<file path="src/rtl/trigger_sequence_engine.sv">
// trigger_sequence_engine
// Qualifies an ordered sequence of trigger edges, each taken from a selectable
// source with its own polarity. Optional min/max windows between stages apply.
// One capture trigger is issued per arming.
// Optional feature: define TRIGGER_SEQ_AUTO_REARM_EN to add I_auto_rearm and
// O_seq_count (re-arm after each completed sequence, count completions).
//
// state      | meaning
// IDLE       | disarmed; waiting for armed_and_ready
// WAIT_FIRST | armed; waiting for the stage-0 edge
// WAIT_NEXT  | waiting for the edge of stage O_stage; gap counter running
// DONE       | trigger issued; holding until disarmed
module trigger_sequence_engine #(
    parameter int pNUM_INPUTS    = 4,
    parameter int pNUM_STAGES    = 4,
    parameter int pCOUNTER_WIDTH = 16,
    parameter int pSEL_WIDTH     = 2,
    parameter int pSTAGE_WIDTH   = 2
) (
    input  logic                                      adc_clk,
    input  logic                                      reset_n,
    input  logic                                      armed_and_ready,
    input  logic                                      I_bypass,
    input  logic [pNUM_INPUTS-1:0]                    I_trigger,
    input  logic [pNUM_STAGES*pSEL_WIDTH-1:0]         I_stage_sel,
    input  logic [pNUM_STAGES-1:0]                    I_stage_falling,
    input  logic [(pNUM_STAGES-1)*pCOUNTER_WIDTH-1:0] I_min_wait,
    input  logic [(pNUM_STAGES-1)*pCOUNTER_WIDTH-1:0] I_max_wait,
    input  logic [pSTAGE_WIDTH-1:0]                   I_last_stage,
    input  logic                                      I_restart_on_early,
`ifdef TRIGGER_SEQ_AUTO_REARM_EN
    input  logic                                      I_auto_rearm,
    output logic [7:0]                                O_seq_count,
`endif
    output logic                                      O_trigger,
    output logic [pSTAGE_WIDTH-1:0]                   O_stage,
    output logic                                      O_too_early,
    output logic                                      O_too_late
);

    typedef enum logic [1:0] {
        IDLE       = 2'd0,
        WAIT_FIRST = 2'd1,
        WAIT_NEXT  = 2'd2,
        DONE       = 2'd3
    } state_t;

    localparam logic [pSTAGE_WIDTH-1:0]   LAST_MAX = pSTAGE_WIDTH'(pNUM_STAGES - 1);
    localparam logic [pCOUNTER_WIDTH-1:0] CNT_ONE  = pCOUNTER_WIDTH'(1);
    localparam logic [pCOUNTER_WIDTH-1:0] CNT_SAT  = '1;

    state_t                      state_q, state_nxt;
    logic [pSTAGE_WIDTH-1:0]     stage_q, stage_nxt;
    logic [pCOUNTER_WIDTH-1:0]   counter_q, counter_nxt;
    logic                        too_early_q, too_early_nxt;
    logic                        too_late_q, too_late_nxt;
    logic                        trig_q, trig_nxt;

    logic [pNUM_INPUTS-1:0]      sync_s1, sync_s2, sync_s3;
    logic [pNUM_STAGES-1:0]      stage_edge;
    logic                        cur_edge;
    logic [pCOUNTER_WIDTH-1:0]   cur_min, cur_max;
    logic [pCOUNTER_WIDTH-1:0]   counter_inc;
    logic [pSTAGE_WIDTH-1:0]     last_eff;
    logic                        is_early, is_accept, is_timeout;
    logic                        bypass_raw;
    logic                        auto_rearm;

`ifdef TRIGGER_SEQ_AUTO_REARM_EN
    logic [7:0]                  seq_count_q;

    assign auto_rearm  = I_auto_rearm;
    assign O_seq_count = seq_count_q;
`else
    assign auto_rearm  = 1'b0;
`endif

    // Two-flop synchroniser per source plus a history flop for edge detection.
    always_ff @(posedge adc_clk or negedge reset_n) begin
        if (!reset_n) begin
            sync_s1 <= '0;
            sync_s2 <= '0;
            sync_s3 <= '0;
        end else begin
            sync_s1 <= I_trigger;
            sync_s2 <= sync_s1;
            sync_s3 <= sync_s2;
        end
    end

    // Per-stage edge: selected source, selected polarity.
    always_comb begin
        stage_edge = '0;
        for (int k = 0; k < pNUM_STAGES; k++) begin
            for (int i = 0; i < pNUM_INPUTS; i++) begin
                if (I_stage_sel[k*pSEL_WIDTH +: pSEL_WIDTH] == pSEL_WIDTH'(i)) begin
                    stage_edge[k] = I_stage_falling[k] ? (~sync_s2[i] &  sync_s3[i])
                                                       : ( sync_s2[i] & ~sync_s3[i]);
                end
            end
        end
    end

    // Edge and window limits that apply to the stage currently awaited.
    always_comb begin
        cur_edge = 1'b0;
        cur_min  = '0;
        cur_max  = '0;
        for (int k = 0; k < pNUM_STAGES; k++) begin
            if (stage_q == pSTAGE_WIDTH'(k)) begin
                cur_edge = stage_edge[k];
            end
        end
        for (int k = 1; k < pNUM_STAGES; k++) begin
            if (stage_q == pSTAGE_WIDTH'(k)) begin
                cur_min = I_min_wait[(k-1)*pCOUNTER_WIDTH +: pCOUNTER_WIDTH];
                cur_max = I_max_wait[(k-1)*pCOUNTER_WIDTH +: pCOUNTER_WIDTH];
            end
        end
    end

    // Raw stage-0 source for the bypass path; no synchroniser latency.
    always_comb begin
        bypass_raw = 1'b0;
        for (int i = 0; i < pNUM_INPUTS; i++) begin
            if (I_stage_sel[pSEL_WIDTH-1:0] == pSEL_WIDTH'(i)) begin
                bypass_raw = I_trigger[i];
            end
        end
    end

    assign last_eff    = (I_last_stage > LAST_MAX) ? LAST_MAX : I_last_stage;
    assign counter_inc = (counter_q == CNT_SAT) ? counter_q : counter_q + 1'b1;
    assign is_early    = cur_edge && (cur_min != '0) && (counter_q < cur_min);
    assign is_accept   = cur_edge && !is_early;
    assign is_timeout  = (cur_max != '0) && (counter_q == cur_max);

    // Next-state and registered-output logic of the sequencer.
    always_comb begin
        state_nxt     = state_q;
        stage_nxt     = stage_q;
        counter_nxt   = counter_q;
        too_early_nxt = too_early_q;
        too_late_nxt  = too_late_q;
        trig_nxt      = 1'b0;

        if (!armed_and_ready) begin
            // Disarm wins everywhere; sticky flags are kept for inspection.
            state_nxt   = IDLE;
            stage_nxt   = '0;
            counter_nxt = '0;
        end else begin
            unique case (state_q)
                IDLE: begin
                    state_nxt     = WAIT_FIRST;
                    stage_nxt     = '0;
                    counter_nxt   = '0;
                    too_early_nxt = 1'b0;
                    too_late_nxt  = 1'b0;
                end
                WAIT_FIRST: begin
                    if (cur_edge) begin
                        counter_nxt = CNT_ONE;
                        if (last_eff == '0) begin
                            trig_nxt  = 1'b1;
                            state_nxt = auto_rearm ? WAIT_FIRST : DONE;
                        end else begin
                            stage_nxt = pSTAGE_WIDTH'(1);
                            state_nxt = WAIT_NEXT;
                        end
                    end
                end
                WAIT_NEXT: begin
                    counter_nxt = counter_inc;
                    if (is_accept) begin
                        // An accepted edge beats a timeout in the same cycle.
                        counter_nxt = CNT_ONE;
                        if (stage_q >= last_eff) begin
                            trig_nxt = 1'b1;
                            if (auto_rearm) begin
                                state_nxt = WAIT_FIRST;
                                stage_nxt = '0;
                            end else begin
                                state_nxt = DONE;
                            end
                        end else begin
                            stage_nxt = stage_q + 1'b1;
                        end
                    end else begin
                        if (is_early) begin
                            too_early_nxt = 1'b1;
                        end
                        if (is_early && I_restart_on_early) begin
                            state_nxt   = WAIT_FIRST;
                            stage_nxt   = '0;
                            counter_nxt = '0;
                        end else if (is_timeout) begin
                            too_late_nxt = 1'b1;
                            state_nxt    = WAIT_FIRST;
                            stage_nxt    = '0;
                            counter_nxt  = '0;
                        end
                    end
                end
                DONE: begin
                    state_nxt = DONE;
                end
                default: begin
                    state_nxt = IDLE;
                end
            endcase
        end
    end

    // Sequencer state register and registered outputs.
    always_ff @(posedge adc_clk or negedge reset_n) begin
        if (!reset_n) begin
            state_q     <= IDLE;
            stage_q     <= '0;
            counter_q   <= '0;
            too_early_q <= 1'b0;
            too_late_q  <= 1'b0;
            trig_q      <= 1'b0;
        end else begin
            state_q     <= state_nxt;
            stage_q     <= stage_nxt;
            counter_q   <= counter_nxt;
            too_early_q <= too_early_nxt;
            too_late_q  <= too_late_nxt;
            trig_q      <= trig_nxt;
        end
    end

`ifdef TRIGGER_SEQ_AUTO_REARM_EN
    // Completed-sequence counter; trig_nxt is high exactly on completion.
    always_ff @(posedge adc_clk or negedge reset_n) begin
        if (!reset_n) begin
            seq_count_q <= '0;
        end else if (armed_and_ready && (state_q == IDLE)) begin
            seq_count_q <= '0;
        end else if (trig_nxt && (seq_count_q != 8'hFF)) begin
            seq_count_q <= seq_count_q + 8'd1;
        end
    end
`endif

    assign O_trigger   = I_bypass ? bypass_raw : trig_q;
    assign O_stage     = stage_q;
    assign O_too_early = too_early_q;
    assign O_too_late  = too_late_q;

endmodule

</file>
<file path="config.mk">
export PLATFORM = asap7
export DESIGN_NAME = trigger_sequence_engine
export DESIGN_NICKNAME = d
export VERILOG_FILES = /design/src/rtl/trigger_sequence_engine.sv
export SDC_FILE = /design/constraint.sdc
export NUM_CORES = 1
export LEC_CHECK = 0
export BUFFER_PORTS_ARGS = -buffer_cell BUFx2_ASAP7_75t_R
export CAP_MARGIN = 20
export CORE_MARGIN = 1
export CORE_UTILIZATION = 35
export CORNER = TC
export CTS_BUF_LIST = BUFx4_ASAP7_75t_R
export DETAILED_ROUTE_END_ITERATION = 10
export PLACE_DENSITY = 0.6
export SETUP_SLACK_MARGIN = 5.0
export SYNTH_ARGS = -nofsm -noshare
export SYNTH_HDL_FRONTEND = slang
export SYNTH_SLANG_ARGS = --single-unit
</file>
<file path="constraint.sdc">
# times in ps, capacitances in fF
create_clock -name adc_clk -period 1040 [get_ports adc_clk]
set_clock_uncertainty 15 [all_clocks]
set_input_delay 52 -clock adc_clk [delete_from_list [all_inputs] [get_ports adc_clk]]
set_output_delay 52 -clock adc_clk [all_outputs]
set_load 2 [all_outputs]
</file>
==> results of run 1 <==
[registers in the layout, summed over array words and instances, names as in the netlist]
register and cells:
sync_s1 4, O_too_late 1, O_too_early 1, sync_s2 4
trig_q 1, counter_q 16, O_stage 2, sync_s3 4
state_q 2
[layout make-up]
class | count | share of cell area
clock buffer | 5 | 0.006649
sequential | 35 | 0.1729
tap | 100 | 0.03799
timing repair buffer | 133 | 0.1267
multi-input combinational | 427 | 0.5946
inverter | 66 | 0.03818
tie | 35 | 0.01995
clock inverter | 3 | 0.003040
[timing repair]
action,in CTS,in global routing
setup buffers,0,0
hold endpoints to repair,4,0
hold buffers,8,0
[placed cells by master, fill, tap and decap left out, types with 18 or more instances in the layout]
master / count
DFFASRHQNx1: 35
OA211x2: 21
BUFx2: 131
AO21x1: 78
OR3x1: 52
AND3x1: 18
AND2x2: 50
INVx1: 64
TIEHIx1: 35
NOR2x1: 24
[metal layers]
layer	global-route usage	up-vias	routed length [um]
M7	0	-	0
M6	0	0	0
M5	0.02427	0	66
M4	0.02721	60	179
M3	0.1683	407	820
M2	0.1901	3255	666
M1	-	2315	-
[how the worst max path moves through the flow]
stage                    start            to  slack [ps]  depth (start not counted)
finish              O_stage[1]  counter_q[6]         265                         11
global route        O_stage[1]  counter_q[6]         253                         11
CTS                 O_stage[1]  counter_q[6]         304                         11
detailed placement  O_stage[1]  counter_q[6]         305                         11
global placement    O_stage[1]  counter_q[6]         327                         11
floorplan           O_stage[0]    O_stage[1]         565                         12
[kinds of logic after synthesis]
kind of cell | count (synthesis)
and+or+nand+nor | 209
AOI/OAI and AO/OA | 206
buffers and inverters | 99
DFF | 35
xor gates and xnor gates | 9
adders and majority gates | 3
other | 1
[stage by stage]
stage / setup WS (ps) / util / std cells
3_3_place_gp: 326.9 / 0.4122 / 788
2_1_floorplan: 564.5 / - / 596
3_5_place_dp: 304.8 / 0.4122 / 788
4_1_cts: 303.5 / 0.4194 / 804
5_1_grt: 252.5 / 0.4194 / 804
6_report: 264.5 / 0.4194 / 804
[power by group through the flow]
stage / clock network [mW] / registers (mW) / logic [mW]
after floorplan: 0 / 0.0382 / 0.172
after global placement: 0 / 0.0391 / 0.193
after detailed placement: 0 / 0.0392 / 0.195
after CTS: 0.0255 / 0.0384 / 0.196
after global routing: 0.0268 / 0.0388 / 0.205
final: 0.0251 / 0.0384 / 0.196
[worst max-delay path, stage by stage, from the launching register on]
cell and delay [ps]:
DFFASRHQNx1 57, BUFx3 58, INVx2 127, OA211x2 104, OR3x1 36, AND4x1 26, OA211x2 39, AO211x2 25
AOI211x1 30, AO21x1 105, AND5x1 56, AO21x1 18
==> flow_summary.toml, run 1 <==
[global_routing]
grt_overflow_total = 0
grt_max_degree = 65
track_usage = 0.08426
grt_pass1_wl_um = 2700
first_global_vias = 5662

[power_and_ir_drop]
combPwrFrac = 0.755
power_mw = 0.2596
ir_drop_v = 0.001674
p_switching_mw = 0.1233
p_per_area_nw_per_um2 = 3382
pwr-share-clk = 0.097
power.leakage_nw = 58.56
p_int_mw = 0.1362
pwr-share-seq = 0.148
swShare = 0.4749

[routing]
via_per_inst = 7.509
drc_errors = 0
dr.pass1.iters = 4
drt_wl_total_um = 1733
vias = 6037
wire_per_inst_um = 2.155
drt-initial-drc-count = 151
ant_nets = 0

[synthesis]
synthXorXnorAreaFrac = 0.02235
synth_async_sr_flop_share = 1.000
synth_top_area_cell = "DFFASRHQNx1"
yosysWarnings = 1
synth_area_um2 = 64.58
synth_cells = 562
synth-compound-area-share = 0.3766
synth_simple_gate_area_frac = 0.3016
synth_area_leaders = "DFFASRHQNx1, AO21x1, OR3x1, AND2x2, INVx1"
avgSynthCellArea_um2 = 0.1149
synth.cells.most_frequent = "AO21x1, INVx1, OR3x1, AND2x2, DFFASRHQNx1"
ys_types = 43
synth-adder-area-share = 0.006096
synth_most_common_cell = "AO21x1"
ys_ff_latch = 35
synth_seq_area_share = 0.2055
yosys_most_used_dff = "DFFASRHQNx1"
yosys.area.top_type_share = 0.2055
synth_comb_area_leader = "compound AO/OA/AOI/OAI gates"

[finish]
final_nets = 822
regArea_um2 = 13.27
drive_above_1_share = 0.3892
antenna_cells = 0
stdcell_area_um2 = 76.75
fill_cells = 960
multi_input_area_um2 = 45.64
area_growth_pct = 18.85

[status]
outcome = "completed"

[floorplanning]
die_w_um = 15.58
dieArea_um2 = 242.8
core_um2 = 183.0
io_pins = 124
initial_utilization = 0.3529
die_y_um = 15.58
fp-row-count = 50

[cts]
cts_tree = "done"
insertion_delay_ps = 57
cts_buffers = 5
cts-resized-gates = 0
cts.sinks = 35
htree_levels = 2
clk_pin_slew_ps = 23
clockBufferDepth = 2
cts-root-buf = "BUFx4"

[hold_path]
min_path_type = "in2async"

[sta]
slew_viol_final = 0
rsz0062_at_grt = "no"
final_hold_viol_count = 0
period_share = 0.7456
relSlewSlack = 0.2244
fmax_ghz = 1.290
hold_ws_ps = 1.819
fin_tns_setup_ps = 0
fin_crit_ps = 775.5
finalSetupViolations = 0
max_slew.worst_pin.slew_ps = 248.2

[setup_path]
r2r_cells = 11
cp.required_ps = 1066
critPathLaunchType = "register"
cp_max_fo = 58
setup.worst_path.end_class = "register"
r2r-start = "O_stage[1]"
reg2reg_to = "counter_q[6]"
critical_path_class = "reg2reg"
crit_arrival_ps = 801
reg2reg_slack_ps = 265

[place]
post_dp_cell_area_um2 = 75.42
post-dp-hpwl_um = 1387
io_buffers = 123
place_congestion = 0.6012

[job]
drv_cap = 0
Power figures use the tool's default switching activity.
==> run 2, diff against run 1 <==
--- a/config.mk
+++ b/config.mk
@@ -5,6 +5,7 @@
 export SDC_FILE = /design/constraint.sdc
 export NUM_CORES = 1
 export LEC_CHECK = 0
+export ABC_AREA = 1
 export BUFFER_PORTS_ARGS = -buffer_cell BUFx2_ASAP7_75t_R
 export CAP_MARGIN = 20
 export CORE_MARGIN = 1
@@ -12,7 +13,7 @@
 export CORNER = TC
 export CTS_BUF_LIST = BUFx4_ASAP7_75t_R
 export DETAILED_ROUTE_END_ITERATION = 10
-export PLACE_DENSITY = 0.6
+export PLACE_DENSITY = 0.61
 export SETUP_SLACK_MARGIN = 5.0
 export SYNTH_ARGS = -nofsm -noshare
 export SYNTH_HDL_FRONTEND = slang
==> constraint.sdc (replaced) <==
# times in ps, capacitances in fF
create_clock -name adc_clk -period 650 [get_ports adc_clk]
set_clock_uncertainty 15 [all_clocks]
set_input_delay 32.5 -clock adc_clk [delete_from_list [all_inputs] [get_ports adc_clk]]
set_output_delay 32.5 -clock adc_clk [all_outputs]
set_load 2 [all_outputs]
==> run 2 against run 1 <==
Effect of this change: flip-flop and latch count did not move; largest power group unchanged; power rose by 76%; utilization rose by 0.32 points; critical path depth rose by 6; die area rose by 13%; maximum frequency rose by 32%; non-clock buffer count rose by 13; global-route usage fell by 0.72 points; synthesized cell count rose by 15%; sequential share of layout area fell by 2.2 points; cell area rose by 14%.
==> flow_summary.toml, run 2 <==
[finish]
fin_util = 0.4227
largest_register_ffs = 16
layout.cells.non_filler = 912
area_growth_pct = 17.76
final_cell_mix = "NAND2x1, BUFx2, INVx1"
final_nets = 924
top_register = "counter_q"
drive_above_1_share = 0.2978
antenna_cells = 0
fill_cells = 1123

[power_and_ir_drop]
p_per_area_nw_per_um2 = 5206
power.leakage_nw = 73.30
power_mw = 0.4574
ir_drop_v = 0.001471

[sta]
final_hold_viol_count = 0
fmax_ghz = 1.697
finalSetupViolations = 0
worst_slack_ps = 60.76
max_slew.worst_pin.slew_ps = 159.9
relSlewSlack = 0.5004
period_share = 0.9065
slew_viol_final = 0
fin_tns_setup_ps = 0
fin_crit_ps = 589.2
rsz0062_at_grt = "no"

[cts]
cts_tree = "done"
hold_buffers = 13
clk_pin_slew_ps = 22
cts-resized-gates = 0
clockBufferDepth = 2
cts.sinks = 35
htree_levels = 2
cts_buffers = 5
cts-root-buf = "BUFx4"
post-cts-setup-buffer-count = 0
insertion_delay_ps = 56

[routing]
drt-initial-drc-count = 100
via_per_inst = 6.423
drt_wl_total_um = 1746
wl_m2_um = 667
vias = 5858
top_layer_used = "M5"
drc_errors = 0
dr.pass1.iters = 3
m3_length_um = 853
wire_per_inst_um = 1.914
dr_wl_m4_um = 128
ant_nets = 0

[floorplanning]
die_y_um = 16.60
dieArea_um2 = 275.5
io_pins = 124
initial_utilization = 0.3589
core_um2 = 207.9
fp-row-count = 53
die_w_um = 16.60

[setup_path]
slowest_delay_ps = 105
crit_slowest_cell = "DFFASRHQNx1"
crit_chain = "BUFx3 -> NOR2x2 -> NAND2x1 -> NAND3x1 -> NOR2x1 -> NAND2x1 -> NOR2x1 -> NAND2x2 -> INVx2 -> NOR2x1 -> NAND2x1 -> OAI21x1 -> NAND2x2 -> NOR2x2 -> AOI21x1 -> BUFx3 -> OAI21x1"
crit_buf_inv = 3
cp_num_cells = 17
setup.worst_path.end_class = "register"
critPathLaunchType = "register"
crit_arrival_ps = 611
cp_top_family = "simple AND/OR/NAND/NOR gates"
cp_max_fo = 15
critical_path_class = "reg2reg"
cp.required_ps = 671
r2r_cells = 17

[synthesis]
yosysWarnings = 1
avgSynthCellArea_um2 = 0.1155
synth_async_sr_flop_share = 1.000
synth_area_leaders = "DFFASRHQNx1, NAND2x1, NAND3x1, XOR2x2, NOR2x1"
yosys.area.top_type_share = 0.1778
synth.cells.most_frequent = "NAND2x1, INVx1, NOR2x1, NAND3x1, AOI21x1"
synth_top_area_cell = "DFFASRHQNx1"
synth_cells = 646
synth_area_um2 = 74.61
synth_most_common_cell = "NAND2x1"
ys_ff_latch = 35
ys_types = 31
yosys_most_used_dff = "DFFASRHQNx1"
synth_seq_area_share = 0.1778

[place]
io_buffers = 123
post-dp-hpwl_um = 1499
place_ws_ps = 62.03
dp_cells = 891
place_congestion = 0.5627

[job]
drv_cap = 0

[global_routing]
first_global_vias = 5584
track_usage = 0.07711
grt_max_degree = 36
grt_pass1_wl_um = 2751
grt_overflow_total = 0

[status]
outcome = "completed"

[hold_path]
min_path_type = "in2async"
## run 2: worst register-to-register path, stage delays in order, from the launching register on
cell and delay [ps]:
DFFASRHQNx1 105, BUFx3 52, NOR2x2 59, NAND2x1 41, NAND3x1 38, NOR2x1 19, NAND2x1 17, NOR2x1 18
NAND2x2 17, INVx2 9, NOR2x1 12, NAND2x1 15, OAI21x1 26, NAND2x2 20, NOR2x2 34, AOI21x1 22
BUFx3 35, OAI21x1 19
## run 2: worst paths after layout
path | slack, ps | to | from
hold reg to reg | 30 | sync_s2[0] | sync_s1[0]
setup reg to reg | 61 | counter_q[1] | O_stage[1]
hold / removal | 0.6 | sync_s2[1] | reset_n
max in group asynchronous | 582 | counter_q[14] | reset_n
setup / recovery | 61 | counter_q[1] | O_stage[1]
min in group adc_clk | 4 | O_too_late | armed_and_ready
## run 2: through the flow
step / cell area [um2] / hold WS (ps)
global route: 87.86 / 1.939
global placement: 86.15 / 24.07
detailed placement: 86.15 / 24.23
floorplan: 76.09 / -3.663
CTS: 87.86 / 1.682
finish: 87.86 / 0.6112
## run 2: cell type report
type                    instances  area [um2]  area share
repair buffers                146       10.79      0.1228
multi-input cells             503       54.85      0.6243
well taps                     106       3.091     0.03518
tie cells                      35       1.531     0.01742
flip-flops and latches         35       13.27      0.1510
clock inverters                 2      0.1458    0.001659
clock buffers                   6      0.6124    0.006970
inverters                      79       3.572     0.04066
## run 2: layer usage
layer,track usage,vias up
M1,-,2351
M2,0.1736,3130
M3,0.1582,278
M4,0.01533,99
M5,0.02651,0
M6,0,0
M7,0,-
## run 2: logic make-up (layout without fill, tap and decap cells)
logic type	count (synthesis)	after routing	share of synthesized area
adders and majority gates	1	1	0.001759
buffers and inverters	107	233	0.08638
other	1	35	0.0005863
DFF	35	35	0.1778
xor gates and xnor gates	37	37	0.07954
and+or+nand+nor	342	342	0.4714
AOI/OAI and AO/OA	123	123	0.1825
## run 2: power breakdown
part	switching (mW)	internal (mW)
combinational	0.220	0.136
clock	0.0227	0.0177
sequential	0.00926	0.0514
==> run 3, diff against run 2 <==
--- a/config.mk
+++ b/config.mk
@@ -9,11 +9,11 @@
 export BUFFER_PORTS_ARGS = -buffer_cell BUFx2_ASAP7_75t_R
 export CAP_MARGIN = 20
 export CORE_MARGIN = 1
-export CORE_UTILIZATION = 35
+export CORE_UTILIZATION = 45
 export CORNER = TC
 export CTS_BUF_LIST = BUFx4_ASAP7_75t_R
 export DETAILED_ROUTE_END_ITERATION = 10
-export PLACE_DENSITY = 0.61
+export PLACE_DENSITY = 0.74
 export SETUP_SLACK_MARGIN = 5.0
 export SYNTH_ARGS = -nofsm -noshare
 export SYNTH_HDL_FRONTEND = slang
==> run 3 against run 2 <==
Effect of this change: the run now ends with negative hold slack unresolved; register-to-register slack got worse by 5 ps; combinational power about the same; global-route usage increased by 1.3 points; first-iteration DRC count increased by 3.0%; routed wire length decreased by 7.6%; critical path type unchanged.
==> flow_summary.toml, run 3 (synthesis results as in run 2) <==
[sta]
relSlewSlack = 0.5130
slew_viol_final = 0
fin_crit_ps = 594.0
fin_tns_setup_ps = 0
fmax_ghz = 1.683
rsz0062_at_grt = "no"
finalSetupViolations = 0
max_slew.worst_pin.slew_ps = 155.8
hold_ws_ps = -1.532
final_hold_viol_count = 2
period_share = 0.9139
worst_slack_ps = 55.96

[finish]
area_growth_pct = 16.75
final_nets = 920
stdcell_area_um2 = 87.10
drive_above_1_share = 0.2943
final_cell_mix = "NAND2x1, BUFx2, INVx1"
top_register = "counter_q"
antenna_cells = 0
largest_register_ffs = 16

[cts]
insertion_delay_ps = 56
cts_buffers = 5
clk_pin_slew_ps = 23
htree_levels = 2
cts-root-buf = "BUFx4"
cts.sinks = 35
cts-resized-gates = 0
cts_tree = "done"
clockBufferDepth = 2

[setup_path]
cp_common_cell = "NAND2x1"
crit_slowest_cell = "DFFASRHQNx1"
r2r_cells = 16
cp.required_ps = 676
reg2reg_slack_ps = 56
cp_top_family = "simple AND/OR/NAND/NOR gates"
reg2reg_to = "counter_q[0]"
crit_arrival_ps = 620
critical_path_class = "reg2reg"
endpoint = "counter_q[0]"
crit_buf_inv = 2
critPathLaunchType = "register"
setup.worst_path.end_class = "register"
critPathLaunch = "O_stage[1]"
slowest_delay_ps = 96
cp_max_fo = 19
r2r-start = "O_stage[1]"
cp_num_cells = 16
crit_chain = "INVx5 -> NOR2x2 -> NAND2x1 -> NAND3x1 -> XOR2x2 -> NAND2x1 -> NOR2x1 -> NAND2x1 -> INVx1 -> NAND2x1 -> NAND2x1 -> OAI21x1 -> NOR2x2 -> AOI21x1 -> NAND2x1 -> NAND2x1"

[routing]
drt_wl_total_um = 1614
via_per_inst = 6.382
dr.pass1.iters = 4
wire_per_inst_um = 1.801
drc_errors = 0
vias = 5718
drt-initial-drc-count = 103
ant_nets = 0

[status]
violations = "negative hold slack"
outcome = "complete, but fails checks"

[floorplanning]
die_y_um = 14.88
die_w_um = 14.88
fp-row-count = 47
dieArea_um2 = 221.3
io_pins = 124
core_um2 = 162.4
initial_utilization = 0.4594

[global_routing]
track_usage = 0.08976
grt_max_degree = 36
grt_pass1_wl_um = 2623
grt_overflow_total = 0
first_global_vias = 5553

[place]
place_ws_ps = 57.29
post-dp-hpwl_um = 1353
io_buffers = 123
post_dp_cell_area_um2 = 85.45
place_congestion = 0.5524

[power_and_ir_drop]
ir_drop_v = 0.001665
power.leakage_nw = 72.51
p_per_area_nw_per_um2 = 5209

[hold_path]
min_path_type = "in2async"

[job]
drv_cap = 0
## run 3: metal layers
metal  global-route usage  up-vias  routed length, um
M4                0.02644       66                167
M2                 0.2029     2993                599
M3                 0.1819      317                780
M5                0.02348        0                 67
M1                      -     2342                  -
M7                      0        -                  0
M6                      0        0                  0
## run 3: worst min-delay path by stage
stage / start / end / slack (ps) / depth (start not counted)
global placement: I_trigger[3] / sync_s1[3] / 24 / 1
global route: armed_and_ready / O_too_early / 3 / 3
floorplan: reset_n / O_stage[0] / -4 / 0
CTS: armed_and_ready / O_too_early / 3 / 3
finish: reset_n / sync_s3[3] / -2 / 2
detailed placement: I_trigger[3] / sync_s1[3] / 24 / 1
## run 3: stage by stage
stage / utilization / cells / total power [mW]
6_report: 0.5363 / 896 / 0.4537
5_1_grt: 0.5363 / 896 / 0.4754
4_1_cts: 0.5363 / 896 / 0.4548
3_5_place_dp: 0.5262 / 875 / 0.4155
3_3_place_gp: 0.5262 / 875 / 0.4141
2_1_floorplan: - / 680 / 0.3715
## run 3: report_power, final
group          switching [mW]  total [mW]  internal (mW)
clock network          0.0226      0.0380         0.0153
registers             0.00875      0.0601         0.0514
logic                   0.221       0.356          0.134
total                   0.253       0.454          0.201
## run 3: layout make-up
type                    count  area [um2]
clock buffers               5      0.5103
clock inverters             3      0.1895
fillers                   897       75.31
inverters                  79       3.572
multi-input cells         503       54.85
flip-flops and latches     35       13.27
well taps                  94       2.741
tie cells                  35       1.531
repair buffers            142       10.44
## run 3: repair_timing
item,CTS,global route
endpoints found under the hold margin,39,0
setup buffers,0,0
hold buffers,13,0
